--- config.mk ---
export PLATFORM = asap7
export DESIGN_NAME = imem_loader
export DESIGN_NICKNAME = d
export VERILOG_FILES = /design/src/rtl/imem_loader.sv
export SDC_FILE = /design/constraint.sdc
export NUM_CORES = 1
export LEC_CHECK = 0
export BUFFER_PORTS_ARGS = -buffer_cell BUFx2_ASAP7_75t_R
export CORE_MARGIN = 1
export CORE_UTILIZATION = 50
export CORNER = TC
export CTS_BUF_LIST = BUFx16f_ASAP7_75t_R
export DETAILED_ROUTE_END_ITERATION = 6
export MAX_ROUTING_LAYER = M5
export PLACE_DENSITY = 0.74
export SYNTH_ARGS = -nofsm -noshare
export SYNTH_HDL_FRONTEND = slang
export SYNTH_SLANG_ARGS = --single-unit
--- constraint.sdc ---
# times in ps, capacitances in fF
create_clock -name clk -period 780 [get_ports clk]
set_input_delay 78 -clock clk [delete_from_list [all_inputs] [get_ports clk]]
set_output_delay 78 -clock clk [all_outputs]
set_load 1 [all_outputs]
--- src/rtl/imem_loader.sv ---
// imem_loader: writer side of the 16-bit processor's instruction memory.
// Takes a framed byte stream (COUNT, COUNT little-endian words, CHK) and
// writes each assembled word to consecutive addresses starting at 0. The
// processor stays held in reset until a frame passes its XOR checksum.
//
// Handshake: a byte moves on a rising clk edge where in_valid and in_ready
// are both 1. in_ready is 0 only while in reset (it rises on the first edge
// after reset is released); the loader never back-pressures otherwise.
module imem_loader #(
  parameter int ADDR_W  = 8,
  parameter int TIMEOUT = 1000,
  parameter int TMO_W   = 16
) (
  input  logic              clk,
  input  logic              reset,
  input  logic              in_valid,
  input  logic [7:0]        in_data,
  output logic              in_ready,
  output logic              wr_en,
  output logic [ADDR_W-1:0] wr_addr,
  output logic [15:0]       wr_data,
  output logic              cpu_hold,
  output logic              load_ok,
  output logic              load_err,
  output logic              busy
);

  typedef enum logic [2:0] {
    IDLE  = 3'd0,
    LO    = 3'd1,
    HI    = 3'd2,
    CHK   = 3'd3,
    DONE  = 3'd4,
    ERROR = 3'd5
  } state_t;

  state_t           state;
  state_t           state_nx;
  logic [8:0]       remaining;
  logic [7:0]       chk;
  logic [TMO_W-1:0] tmo;
  logic             accept;
  logic             in_frame;
  logic             tmo_hit;
  logic             last_word;

  assign accept    = in_valid && in_ready;
  assign in_frame  = (state == LO) || (state == HI) || (state == CHK);
  // The counter would reach TIMEOUT on this edge; an accepted byte wins.
  assign tmo_hit   = in_frame && !accept && (tmo == TMO_W'(TIMEOUT - 1));
  assign last_word = (remaining == 9'd1);

  // Status outputs are pure state decodes, so no input reaches them combinationally.
  assign busy     = in_frame;
  assign load_ok  = (state == DONE);
  assign load_err = (state == ERROR);
  assign cpu_hold = (state != DONE);

  // Ready register: low in reset, high from the first edge afterwards.
  always_ff @(posedge clk or posedge reset) begin
    if (reset) in_ready <= 1'b0;
    else       in_ready <= 1'b1;
  end

  // State register.
  always_ff @(posedge clk or posedge reset) begin
    if (reset) state <= IDLE;
    else       state <= state_nx;
  end

  // Next-state logic: frame sequencing, checksum verdict and timeout abort.
  always_comb begin
    state_nx = state;
    case (state)
      IDLE, DONE, ERROR: if (accept) state_nx = LO;
      LO:                if (accept) state_nx = HI;
      HI:                if (accept) state_nx = last_word ? CHK : LO;
      CHK:               if (accept) state_nx = (in_data == chk) ? DONE : ERROR;
      default:           state_nx = IDLE;
    endcase
    if (tmo_hit) state_nx = ERROR;
  end

  // Datapath: word assembly, write strobe, address stepping, checksum, timeout.
  always_ff @(posedge clk or posedge reset) begin
    if (reset) begin
      remaining <= 9'd0;
      chk       <= 8'd0;
      tmo       <= '0;
      wr_en     <= 1'b0;
      wr_addr   <= '0;
      wr_data   <= 16'd0;
    end else begin
      wr_en <= 1'b0;
      // Address steps at the end of each write cycle; a new COUNT overrides below.
      if (wr_en) wr_addr <= wr_addr + ADDR_W'(1);

      if (!in_frame || accept || tmo_hit) tmo <= '0;
      else                                tmo <= tmo + TMO_W'(1);

      if (accept) begin
        case (state)
          IDLE, DONE, ERROR: begin
            remaining <= (in_data == 8'd0) ? 9'd256 : {1'b0, in_data};
            chk       <= in_data;
            wr_addr   <= '0;
          end
          LO: begin
            wr_data[7:0] <= in_data;
            chk          <= chk ^ in_data;
          end
          HI: begin
            wr_data[15:8] <= in_data;
            chk           <= chk ^ in_data;
            wr_en         <= 1'b1;
            remaining     <= remaining - 9'd1;
          end
          default: ;
        endcase
      end
    end
  end

endmodule

==> impl_summary.log, run 1 <==
[metrics] outcome: finished clean
[metrics] commonest non-fill, non-tap cells in the layout: TIEHIx1_ASAP7_75t_R, DFFASRHQNx1_ASAP7_75t_R, INVx1_ASAP7_75t_R
[metrics] number of resized instances in the post-cts repair step: 0
[metrics] remaining antenna violation count: 0
[metrics] floorplan die height: 12.2 um
[metrics] effective utilization at floorplan: 0.513
[metrics] worst flop-to-flop path startpoint: state[2]
[metrics] Critical Path Sink Type: flip-flop
[metrics] clock-pin slew reported for the worst setup and hold paths after clock tree synthesis: 10 ps
[metrics] unrepaired setup endpoints after global routing: no
[metrics] setup slack of the worst register-to-register path: 432 ps
[metrics] gate count after technology mapping: 359
[metrics] half-perimeter wire length of the detailed placement result: 674 um
[metrics] overall power after layout: 438 uW
[metrics] most frequent standard cell in the layout excluding fill and tap cells: TIEHIx1_ASAP7_75t_R
[metrics] count of non-filler cells in the finished layout: 524
[metrics] actual slew at the worst max-slew pin: 265 ps
[metrics] maximum fanout along the worst path: 16
[metrics] f_max: 2870 MHz
[metrics] post-synthesis to final-layout area growth: 17.1%
[metrics] mean routed wirelength per cell: 1.84 um
[metrics] number of buffers added by the clock tree synthesis step: 9
[metrics] number of remaining DRC errors: 0
[metrics] data arrival time at the worst-slack endpoint: 373 ps
[metrics] register bit total from synthesis: 62
[metrics] clock root cell: BUFx16f_ASAP7_75t_R
[metrics] gpl congestion: 0.576
[metrics] critical path required time: 805 ps
[metrics] Mapped Area: 52.0 um^2
[metrics] total placed cells including tap cells: 511
[metrics] detailed router's first-iteration violation count: 94
[metrics] Worst Setup Path Type: flip-flop to flip-flop
[metrics] wire length of the first global-routing pass: 1580 um
[metrics] total congestion overflow after global routing: 0
[metrics] cts-stage hold buffer count: 0
[metrics] number of stages on the worst hold path: 1
[metrics] TritonCTS clock tree: built
[metrics] Vias per Instance: 6.88
[metrics] vias post-DR: 3605
[metrics] global-route usage over all layers: 0.106
[metrics] floorplan die width: 12.2 um
[metrics] Slew HR: 0.173
[metrics] number of nets in the layout: 459
[metrics] Total Die Area: 149 um^2
[metrics] sequential cell area fraction in the yosys report: 0.452
[metrics] Placement Rows: 37
[metrics] Final Setup Violations: 0
[metrics] Tcrit/Tclk final: 0.446
[metrics] utilization after layout: 0.600
[metrics] share of cells above drive strength 1: 0.289
[metrics] Reg2Reg Capture Point: wr_data[3]
[metrics] detailed-router iteration count before antenna repair: 4
[metrics] aggregate negative setup slack: 0 ps
[metrics] hold violation count in the final report: 0
[metrics] number of input and output port buffers inserted: 40
[metrics] H-Tree Level Count: 3
[metrics] post-synthesis average cell area: 0.145 um^2
[metrics] leakage power: 0.0422 uW
[metrics] via count of the first global-routing pass: 3317
[metrics] clock latency at the later pin of the worst-skew pair: 48 ps
[metrics] maximum number of pins on one net before global-route repair: 63
[metrics] Ports: 41
[metrics] total inserted antenna cells: 0
[metrics] Worst Hold Slack: 59.0 ps
[metrics] Total Wirelength: 964 um
[metrics] Min Clock Period, post-route: 348 ps
[metrics] Setup Skew: 5.25 ps
[metrics] total power per unit cell area: 7190 mW/mm^2
[metrics] worst setup path startpoint: state[2]
[metrics] endpoint of the most critical setup path: wr_data[3]
[metrics] highest ir drop seen on vdd: 2.92 mV
[metrics] number of cells on the worst reg-to-reg path: 4
[metrics] Startpoint Class: flip-flop
[metrics] Slew Viols, Final: 0
[metrics] floorplan core area: 101 um^2
[metrics] Max-Cap Viols: 0
[metrics] clk sink count: 62
[metrics] class of the most critical hold timing path: flip-flop to flip-flop
[metrics] Max clock buf depth: 2
[metrics] total number of yosys warnings: 1
[metrics] number of buffers inserted by post-CTS setup repair: 0
[metrics] library cells used by synthesis: 34
==> final cells by class <==
type                    count  area [um^2]
clock buffers               9         2.89
clock inverters             4        0.233
fillers                   532         40.5
inverters                  47         2.08
multi-input cells         225         24.4
flip-flops and latches     62         23.5
well taps                  74         2.16
tie cells                  63         2.76
repair buffers             40         2.92
==> synthesized netlist by cell type, drive strengths merged <==
cell type	instances	area [um^2]
AOI22	6	0.875
AO32	1	0.117
OR3	10	0.875
OAI21	16	1.87
NOR3	2	0.321
AND4	15	1.53
OAI22	7	1.02
INV	47	2.07
NAND2	23	2.01
OR2	12	1.05
TIEHI	1	0.0437
BUF	24	2.03
AOI211	3	0.525
AND3	24	2.11
OA211	10	1.17
AND5	4	0.467
XNOR2	10	1.60
XOR2	6	0.962
AOI21	3	0.350
OR5	4	0.467
AO221	2	0.292
OA21	17	1.74
NOR2	2	0.175
DFFASRHQN	62	23.5
AO21	11	0.962
AO22	8	1.05
OR4	11	1.14
AND2	18	1.69
==> critical path: stages, from the launching register on <==
cell	delay, ps
DFFASRHQNx1_ASAP7_75t_R	106
INVx1_ASAP7_75t_R	49
OR5x1_ASAP7_75t_R	107
NAND2x1_ASAP7_75t_R	31
OA21x2_ASAP7_75t_R	27
==> through the flow <==
stage	worst slack, ps	cell area, um^2
2_1_floorplan	512	54.7
3_3_place_gp	450	57.8
3_5_place_dp	444	57.8
4_1_cts	440	60.9
5_1_grt	425	60.9
6_report	432	60.9
==> state kept, by name, indices dropped and copies added (netlist names) <==
| register | count |
|---|---|
| wr_en | 1 |
| state | 3 |
| remaining | 9 |
| wr_data | 16 |
| tmo | 16 |
| in_ready | 1 |
| chk | 8 |
| wr_addr | 8 |
==> per-layer routing <==
| metal | track usage | wire [um] |
|---|---|---|
| M7 | - | 0 |
| M2 | 0.189 | 374 |
| M6 | - | 0 |
| M3 | 0.162 | 481 |
| M4 | 0.0211 | 80 |
| M5 | 0.0282 | 28 |
==> worst min path at each step <==
stage | start | to | slack (ps)
2_1_floorplan | remaining[8] | remaining[8] | 55
3_3_place_gp | remaining[8] | remaining[8] | 57
3_5_place_dp | remaining[8] | remaining[8] | 57
4_1_cts | remaining[8] | remaining[8] | 58
5_1_grt | remaining[8] | remaining[8] | 60
6_report | remaining[8] | remaining[8] | 59
==> kinds of logic after synthesis <==
logic type	after synthesis	share of synthesized area
AO/OA/AOI/OAI	84	0.191
XOR/XNOR	16	0.0493
buffers and inverters	71	0.0788
flip-flops	62	0.452
other	1	0.000841
AND/OR/NAND/NOR	125	0.228
==> power by group <==
group | leakage (uW) | total [uW] | switching, uW | internal [uW]
registers | 0.0103 | 160 | 34.2 | 125
logic | 0.0272 | 157 | 77.3 | 79.7
clock network | 0.00481 | 121 | 41.0 | 79.9
total | 0.0422 | 438 | 153 | 285
Note: power is estimated with default switching activity, not from simulation.
==> run 2: changes to the inputs <==
==> constraint.sdc (replaced) <==
# times in ps, capacitances in fF
create_clock -name clk -period 340 [get_ports clk]
set_input_delay 34 -clock clk [delete_from_list [all_inputs] [get_ports clk]]
set_output_delay 34 -clock clk [all_outputs]
set_load 1 [all_outputs]
==> run 2 against run 1 <==
Flip-flop and latch count unchanged. Largest cell class unchanged. Maximum frequency increased by 21%. Clock power increased by 130%. Total power increased by 130%. Largest power group is now combinational cells. Worst hold slack got worse by 36 ps. Critical path type unchanged.
==> impl_summary.log, run 2 (synthesis results as in run 1) <==
[metrics] outcome: finished clean
[metrics] half-perimeter wire length of the detailed placement result: 683 um (+1.4%)
[metrics] Startpoint Class: flip-flop
[metrics] gpl congestion: 0.572 (-0.73%)
[metrics] Slew HR: 0.431 (+0.258)
[metrics] class of the most critical hold timing path: input pin to flip-flop
[metrics] detailed-router iteration count before antenna repair: 4 (unchanged)
[metrics] Final Setup Violations: 0 (unchanged)
[metrics] Total Die Area: 149 um^2 (unchanged)
[metrics] number of buffers inserted by post-CTS setup repair: 0 (unchanged)
[metrics] floorplan die width: 12.2 um (unchanged)
[metrics] vias post-DR: 3630 (+0.69%)
[metrics] critical path required time: 368 ps (-437 ps)
[metrics] Vias per Instance: 6.80 (-1.2%)
[metrics] Worst Setup Path Type: flip-flop to flip-flop
[metrics] most frequent standard cell in the layout excluding fill and tap cells: TIEHIx1_ASAP7_75t_R
[metrics] registers with the most flip-flops: tmo (16), wr_data (16), remaining (9)
[metrics] commonest non-fill, non-tap cells in the layout: TIEHIx1_ASAP7_75t_R, DFFASRHQNx1_ASAP7_75t_R, INVx1_ASAP7_75t_R
[metrics] Total Wirelength: 971 um (+0.73%)
[metrics] number of resized instances in the post-cts repair step: 0 (unchanged)
[metrics] share of cells above drive strength 1: 0.302 (+0.0133)
[metrics] H-Tree Level Count: 3 (unchanged)
[metrics] clock-pin slew reported for the worst setup and hold paths after clock tree synthesis: 10 ps (about the same)
[metrics] total congestion overflow after global routing: 0 (unchanged)
[metrics] utilization after layout: 0.609 (+0.00834)
[metrics] mean routed wirelength per cell: 1.82 um (-1.2%)
[metrics] floorplan core area: 101 um^2 (unchanged)
[metrics] number of nets in the layout: 467 (+1.7%)
[metrics] maximum fanout along the worst path: 8 (-8)
[metrics] remaining antenna violation count: 0 (unchanged)
[metrics] total inserted antenna cells: 0 (unchanged)
[metrics] clock root cell: BUFx16f_ASAP7_75t_R
[metrics] Critical Path Sink Type: flip-flop
[metrics] Max clock buf depth: 2 (unchanged)
[metrics] effective utilization at floorplan: 0.513 (unchanged)
[metrics] Max-Cap Viols: 0 (unchanged)
[metrics] unrepaired setup endpoints after global routing: no
[metrics] highest ir drop seen on vdd: 7.04 mV (+140%)
[metrics] maximum number of pins on one net before global-route repair: 63 (unchanged)
[metrics] leakage power: 0.0434 uW (+2.7%)
[metrics] Tcrit/Tclk final: 0.847 (+0.401)
[metrics] global-route usage over all layers: 0.106 (-0.000756)
[metrics] actual slew at the worst max-slew pin: 182 ps (-82.7 ps)
[metrics] via count of the first global-routing pass: 3348 (+0.93%)
[metrics] detailed router's first-iteration violation count: 119 (+27%)
[metrics] clock latency at the later pin of the worst-skew pair: 47 ps (about the same)
[metrics] Worst Hold Slack: 23.0 ps (-36.1 ps)
[metrics] floorplan die height: 12.2 um (unchanged)
[metrics] data arrival time at the worst-slack endpoint: 316 ps (-57 ps)
[metrics] Setup Skew: 3.80 ps (-1.45 ps)
[metrics] wire length of the first global-routing pass: 1590 um (+0.38%)
[metrics] f_max: 3470 MHz (+21%)
[metrics] number of buffers added by the clock tree synthesis step: 9 (unchanged)
[metrics] Placement Rows: 37 (unchanged)
[metrics] clk sink count: 62 (unchanged)
[metrics] number of input and output port buffers inserted: 40 (unchanged)
[metrics] number of remaining DRC errors: 0 (unchanged)
[metrics] cts-stage hold buffer count: 0 (unchanged)
[metrics] hold violation count in the final report: 0 (unchanged)
[metrics] post-route worst setup slack: 52.1 ps (-380 ps)
[metrics] Ports: 41 (unchanged)
[metrics] aggregate negative setup slack: 0 ps (unchanged)
[metrics] TritonCTS clock tree: built
[metrics] Min Clock Period, post-route: 288 ps (-60.0 ps)
[metrics] Slew Viols, Final: 0 (unchanged)
[metrics] post-synthesis to final-layout area growth: 18.7%
[metrics] total power per unit cell area: 16600 mW/mm^2 (+130%)
[metrics] pre-CTS setup slack: 55.2 ps (-389 ps)
run 2: final timing paths:
check	start	to	slack, ps	cells after the start
worst min register to register	remaining[8]	remaining[8]	58	1
min in group asynchronous	reset	wr_addr[7]	43	3
worst min-delay path	in_data[1]	remaining[1]	23	3
max in group asynchronous	reset	chk[2]	255	3
worst max-delay path	tmo[1]	tmo[13]	52	4
worst max register to register	tmo[1]	tmo[13]	52	4
run 2: per-stage QoR:
stage | total power (uW) | cells | area (um^2)
after detailed placement | 741 | 519 | 58.5
after CTS | 1030 | 534 | 61.7
after global placement | 735 | 519 | 58.5
final | 1020 | 534 | 61.7
after global routing | 1060 | 534 | 61.7
after floorplan | 674 | 421 | 54.7
run 2: power breakdown:
part	internal [uW]	total (uW)	switching (uW)
Sequential	288	351	63.8
Clock	186	283	97.6
Combinational	193	388	194
run 2: final cells by class:
class	instances	area (um^2)
repair buffers	48	3.62
multi-input cells	225	24.4
well taps	74	2.16
clock buffers	9	2.89
inverters	47	2.08
fillers	523	39.7
clock inverters	6	0.379
flip-flops and latches	62	23.5
tie cells	63	2.76
run 2: critical path, stage by stage (launching register included):
cell,delay [ps]
DFFASRHQNx1_ASAP7_75t_R,77
OR5x1_ASAP7_75t_R,76
OR4x2_ASAP7_75t_R,59
XOR2x2_ASAP7_75t_R,38
AND2x4_ASAP7_75t_R,18
run 2: routing by layer:
metal,vias up,global-route usage,routed length [um]
M4,31,0.0182,90
M2,2022,0.188,364
M6,0,-,0
M3,203,0.163,489
M1,1374,-,-
M7,-,-,0
M5,0,0.0282,26
==> run 3: changes to the inputs <==
--- a/config.mk
+++ b/config.mk
@@ -5,6 +5,7 @@
 export SDC_FILE = /design/constraint.sdc
 export NUM_CORES = 1
 export LEC_CHECK = 0
+export ABC_AREA = 1
 export BUFFER_PORTS_ARGS = -buffer_cell BUFx2_ASAP7_75t_R
 export CORE_MARGIN = 1
 export CORE_UTILIZATION = 50
@@ -12,7 +13,7 @@
 export CTS_BUF_LIST = BUFx16f_ASAP7_75t_R
 export DETAILED_ROUTE_END_ITERATION = 6
 export MAX_ROUTING_LAYER = M5
-export PLACE_DENSITY = 0.74
+export PLACE_DENSITY = 0.77
 export SYNTH_ARGS = -nofsm -noshare
 export SYNTH_HDL_FRONTEND = slang
 export SYNTH_SLANG_ARGS = --single-unit
==> constraint.sdc (replaced) <==
# times in ps, capacitances in fF
create_clock -name clk -period 240 [get_ports clk]
set_input_delay 24 -clock clk [delete_from_list [all_inputs] [get_ports clk]]
set_output_delay 24 -clock clk [all_outputs]
set_load 1 [all_outputs]
==> run 3 against run 2 <==
The run now ends with negative hold slack, negative setup slack unresolved. Sequential share of layout area is 5.6 points lower. Register-to-register slack worse by 53 ps. Wire length is 2.2% higher. Synthesized area is 6.8% higher. Sequential power is 37% higher. Non-clock buffer count is 54 higher. Clock power is 44% higher. Clock skew is 0.65 ps lower. Synthesized cell count is 14% higher. Count of clock-buffer cells in the layout stayed put.
==> impl_summary.log, run 3 <==
[metrics] cts-stage hold buffer count: 0 (unchanged)
[metrics] mean routed wirelength per cell: 1.51 um (-17%)
[metrics] remaining antenna violation count: 0 (unchanged)
[metrics] most frequent standard cell in the layout excluding fill and tap cells: TIEHIx1_ASAP7_75t_R
[metrics] critical path required time: 266 ps (-102 ps)
[metrics] total number of yosys warnings: 1 (unchanged)
[metrics] main flop type after synthesis: DFFASRHQNx1_ASAP7_75t_R
[metrics] class of the most critical hold timing path: input pin to async pin
[metrics] floorplan core area: 107 um^2 (+6.0%)
[metrics] post-synthesis to final-layout area growth: 30.1%
[metrics] post-synthesis average cell area: 0.135 um^2 (-6.5%)
[metrics] post-route worst setup slack: -1.35 ps (-53.4 ps)
[metrics] total power per unit cell area: 23700 mW/mm^2 (+43%)
[metrics] relative contribution of sequential cells to total power: 0.281 (-0.063)
[metrics] routed length on M2: 381 um (+4.7%)
[metrics] TritonCTS clock tree: built
[metrics] Total Die Area: 157 um^2 (+5.7%)
[metrics] global-route usage over all layers: 0.104 (-0.00159)
[metrics] top routing layer used: M5
[metrics] most common cell in the netlist: DFFASRHQNx1_ASAP7_75t_R
[metrics] Tcrit/Tclk final: 1.01 (+0.159)
[metrics] outcome: finished, violations left
[metrics] hold violation count in the final report: 1 (+1)
[metrics] clock-pin slew reported for the worst setup and hold paths after clock tree synthesis: 11 ps (about the same)
[metrics] pre-CTS setup slack: -7.16 ps (-62.3 ps)
[metrics] via count of the first global-routing pass: 3744 (+12%)
[metrics] Placement Rows: 38 (+2.7%)
[metrics] leakage power: 0.0576 uW (+33%)
[metrics] Vias per Instance: 5.88 (-14%)
[metrics] number of buffers added by the clock tree synthesis step: 9 (unchanged)
[metrics] gate count after technology mapping: 410 (+14%)
[metrics] Cell Area, Placed: 67.6 um^2 (+16%)
[metrics] most area-consuming cells after synthesis: DFFASRHQNx1_ASAP7_75t_R, NOR2x1_ASAP7_75t_R, NAND2x1_ASAP7_75t_R, AO21x1_ASAP7_75t_R, AOI21x1_ASAP7_75t_R
[metrics] power share of the combinational group: 0.482 (+0.103)
[metrics] Reg2Reg Capture Point: remaining[3]
[metrics] number of cells on the worst reg-to-reg path: 8 (+4)
[metrics] number of nets in the layout: 588 (+26%)
[metrics] M4 Wirelength: 74 um (-18%)
[metrics] vias post-DR: 3867 (+6.5%)
[metrics] maximum fanout along the worst path: 8 (unchanged)
[metrics] total inserted antenna cells: 0 (unchanged)
[metrics] failing checks: negative hold slack, negative setup slack
[metrics] setup slack of the worst register-to-register path: -1 ps (-53 ps)
[metrics] endpoint of the most critical setup path: remaining[3]
[metrics] Max-Cap Viols: 0 (unchanged)
[metrics] Total Wirelength: 992 um (+2.2%)
[metrics] Mapped Area: 55.6 um^2 (+6.8%)
[metrics] commonest non-fill, non-tap cells in the layout: TIEHIx1_ASAP7_75t_R, DFFASRHQNx1_ASAP7_75t_R, NOR2x1_ASAP7_75t_R
[metrics] detailed-router iteration count before antenna repair: 4 (unchanged)
[metrics] number of fillers in the final layout: 539 (+3.1%)
[metrics] detailed router's first-iteration violation count: 48 (-60%)
[metrics] total congestion overflow after global routing: 0 (unchanged)
[metrics] Min Clock Period, post-route: 241 ps (-46.6 ps)
[metrics] floorplan die height: 12.5 um (+2.8%)
[metrics] f_max: 4140 MHz (+19%)
[metrics] P_sw: 642 uW (+81%)
[metrics] clk sink count: 62 (unchanged)
[metrics] sequential cell area fraction in the yosys report: 0.423 (-0.0288)
[metrics] power share of the clock group: 0.238 (-0.039)
[metrics] register bit total from synthesis: 62 (unchanged)
[metrics] Slew HR: 0.629 (+0.198)
[metrics] Slew Viols, Final: 0 (unchanged)
[metrics] actual slew at the worst max-slew pin: 119 ps (-63.4 ps)
[metrics] Final Setup Violations: 3 (+3)
[metrics] registers with the most flip-flops: tmo (16), wr_data (16), remaining (9)
[metrics] number of remaining DRC errors: 0 (unchanged)
[metrics] clock latency at the later pin of the worst-skew pair: 46 ps (about the same)
[metrics] number of input and output port buffers inserted: 40 (unchanged)
[metrics] gpl congestion: 0.602 (+5.2%)
[metrics] Synth top cells by count: DFFASRHQNx1_ASAP7_75t_R, INVx1_ASAP7_75t_R, NOR2x1_ASAP7_75t_R, NAND2x1_ASAP7_75t_R, AO21x1_ASAP7_75t_R
[metrics] Max clock buf depth: 2 (unchanged)
[metrics] Ports: 41 (unchanged)
[metrics] Async SR Flop Fraction: 1.00 (unchanged)
[metrics] worst setup path startpoint: state[2]
[metrics] M3 wire length: 506 um (+3.5%)
[metrics] share of cells above drive strength 1: 0.338 (+0.0363)
[metrics] final design area excluding fillers: 72.3 um^2 (+17%)
[metrics] effective utilization at floorplan: 0.517 (+0.00402)
[metrics] internal cell power: 1070 uW (+60%)
[metrics] H-Tree Level Count: 3 (unchanged)
[metrics] highest ir drop seen on vdd: 13.0 mV (+85%)
[metrics] Switching Fraction: 0.375 (+0.0275)
[metrics] half-perimeter wire length of the detailed placement result: 768 um (+12%)
[metrics] worst flop-to-flop path startpoint: state[2]
[metrics] Worst Setup Path Type: flip-flop to flip-flop
[metrics] data arrival time at the worst-slack endpoint: 267 ps (-49 ps)
[metrics] library cell occupying the most area in the post-synthesis netlist: DFFASRHQNx1_ASAP7_75t_R
[metrics] wire length of the first global-routing pass: 1690 um (+6.3%)
[metrics] clock root cell: BUFx16f_ASAP7_75t_R
[metrics] Critical Path Sink Type: flip-flop
[metrics] unrepaired setup endpoints after global routing: yes
[metrics] aggregate negative setup slack: -2.52 ps (-2.52 ps)
[metrics] floorplan die width: 12.5 um (+2.8%)
[metrics] Startpoint Class: flip-flop
[metrics] Setup Skew: 3.15 ps (-0.648 ps)
[metrics] library cells used by synthesis: 36 (+5.9%)
[metrics] Worst Hold Slack: -2.21 ps (-25.2 ps)
[metrics] maximum number of pins on one net before global-route repair: 39 (-38%)
[metrics] share of the synthesized area in the top cell type: 0.423 (-0.0288)
[run 3: changes by cell type after synthesis, moves of 8 or more]
cell / change
NOR2x2_ASAP7_75t_R: +11
NOR2x1_ASAP7_75t_R: +55
BUFx2_ASAP7_75t_R: -12
OR4x1_ASAP7_75t_R: -9
AO22x1_ASAP7_75t_R: -8
BUFx3_ASAP7_75t_R: -8
OA211x2_ASAP7_75t_R: -10
AND4x1_ASAP7_75t_R: -13
OA21x2_ASAP7_75t_R: -14
AOI21x1_ASAP7_75t_R: +19
AO21x1_ASAP7_75t_R: +28
OR2x2_ASAP7_75t_R: -11
INVx1_ASAP7_75t_R: +11
NAND2x1_ASAP7_75t_R: +24
[run 3: area by class of cell]
type	instances	area [um^2]	share of cell area
multi-input cells	271	27.9	0.386
tie cells	63	2.76	0.0381
clock buffers	9	2.89	0.0399
clock inverters	7	0.423	0.00585
well taps	76	2.22	0.0307
inverters	68	3.54	0.0490
repair buffers	102	9.08	0.126
flip-flops and latches	62	23.5	0.325
[run 3: kinds of logic after synthesis]
family	count (synthesis)	synth area share
flip-flops	62	0.423
AO/OA/AOI/OAI	82	0.152
XOR/XNOR	9	0.0262
AND/OR/NAND/NOR	180	0.317
buffers and inverters	76	0.0811
other	1	0.000787
[run 3: layer usage]
metal,global-route usage,vias up
M1,-,1548
M3,0.163,192
M4,0.0203,41
M6,-,0
M2,0.184,2086
M5,0.0235,0
M7,-,-
[run 3: how the worst min path moves through the flow]
stage,start,end,slack [ps]
final,reset,wr_data[9],-2
after CTS,reset,wr_data[9],2
after global placement,reset,wr_data[9],51
after floorplan,in_data[7],remaining[7],30
after detailed placement,reset,wr_data[9],53
after global routing,reset,wr_data[5],0.6
[run 3: through the flow]
step / power [uW] / util / hold WS, ps / std cells
final: 1710 / 0.673 / -2.21 / 658
after global routing: 1770 / 0.673 / 0.578 / 658
after CTS: 1700 / 0.663 / 2.16 / 650
after detailed placement: 1280 / 0.629 / 52.9 / 630
after global placement: 1270 / 0.629 / 50.8 / 630
after floorplan: 1100 / - / 29.6 / 472
[run 3: power groups by stage]
stage / Clock (uW) / Combinational, uW / Sequential, uW
2_1_floorplan: 0 / 605 / 493
3_3_place_gp: 0 / 784 / 481
3_5_place_dp: 0 / 795 / 485
4_1_cts: 411 / 811 / 481
5_1_grt: 421 / 865 / 488
6_report: 407 / 824 / 481
[run 3: what timing repair did]
item                       in CTS  in global routing
setup buffers                   4                  7
resized for setup               2                  9
hold endpoints to repair        0                  0
pin swaps                       3                 22
setup endpoints to repair       5                 35
cloned                          0                  1
[run 3: critical path, cell delays in order (launching register included)]
cell and delay (ps):
DFFASRHQNx1_ASAP7_75t_R 67, BUFx3_ASAP7_75t_R 31, NAND2x2_ASAP7_75t_R 15, AND2x4_ASAP7_75t_R 22
NAND2x2_ASAP7_75t_R 18, INVx5_ASAP7_75t_R 13, OA21x2_ASAP7_75t_R 26, NOR2x1_ASAP7_75t_R 13
AOI21x1_ASAP7_75t_R 14
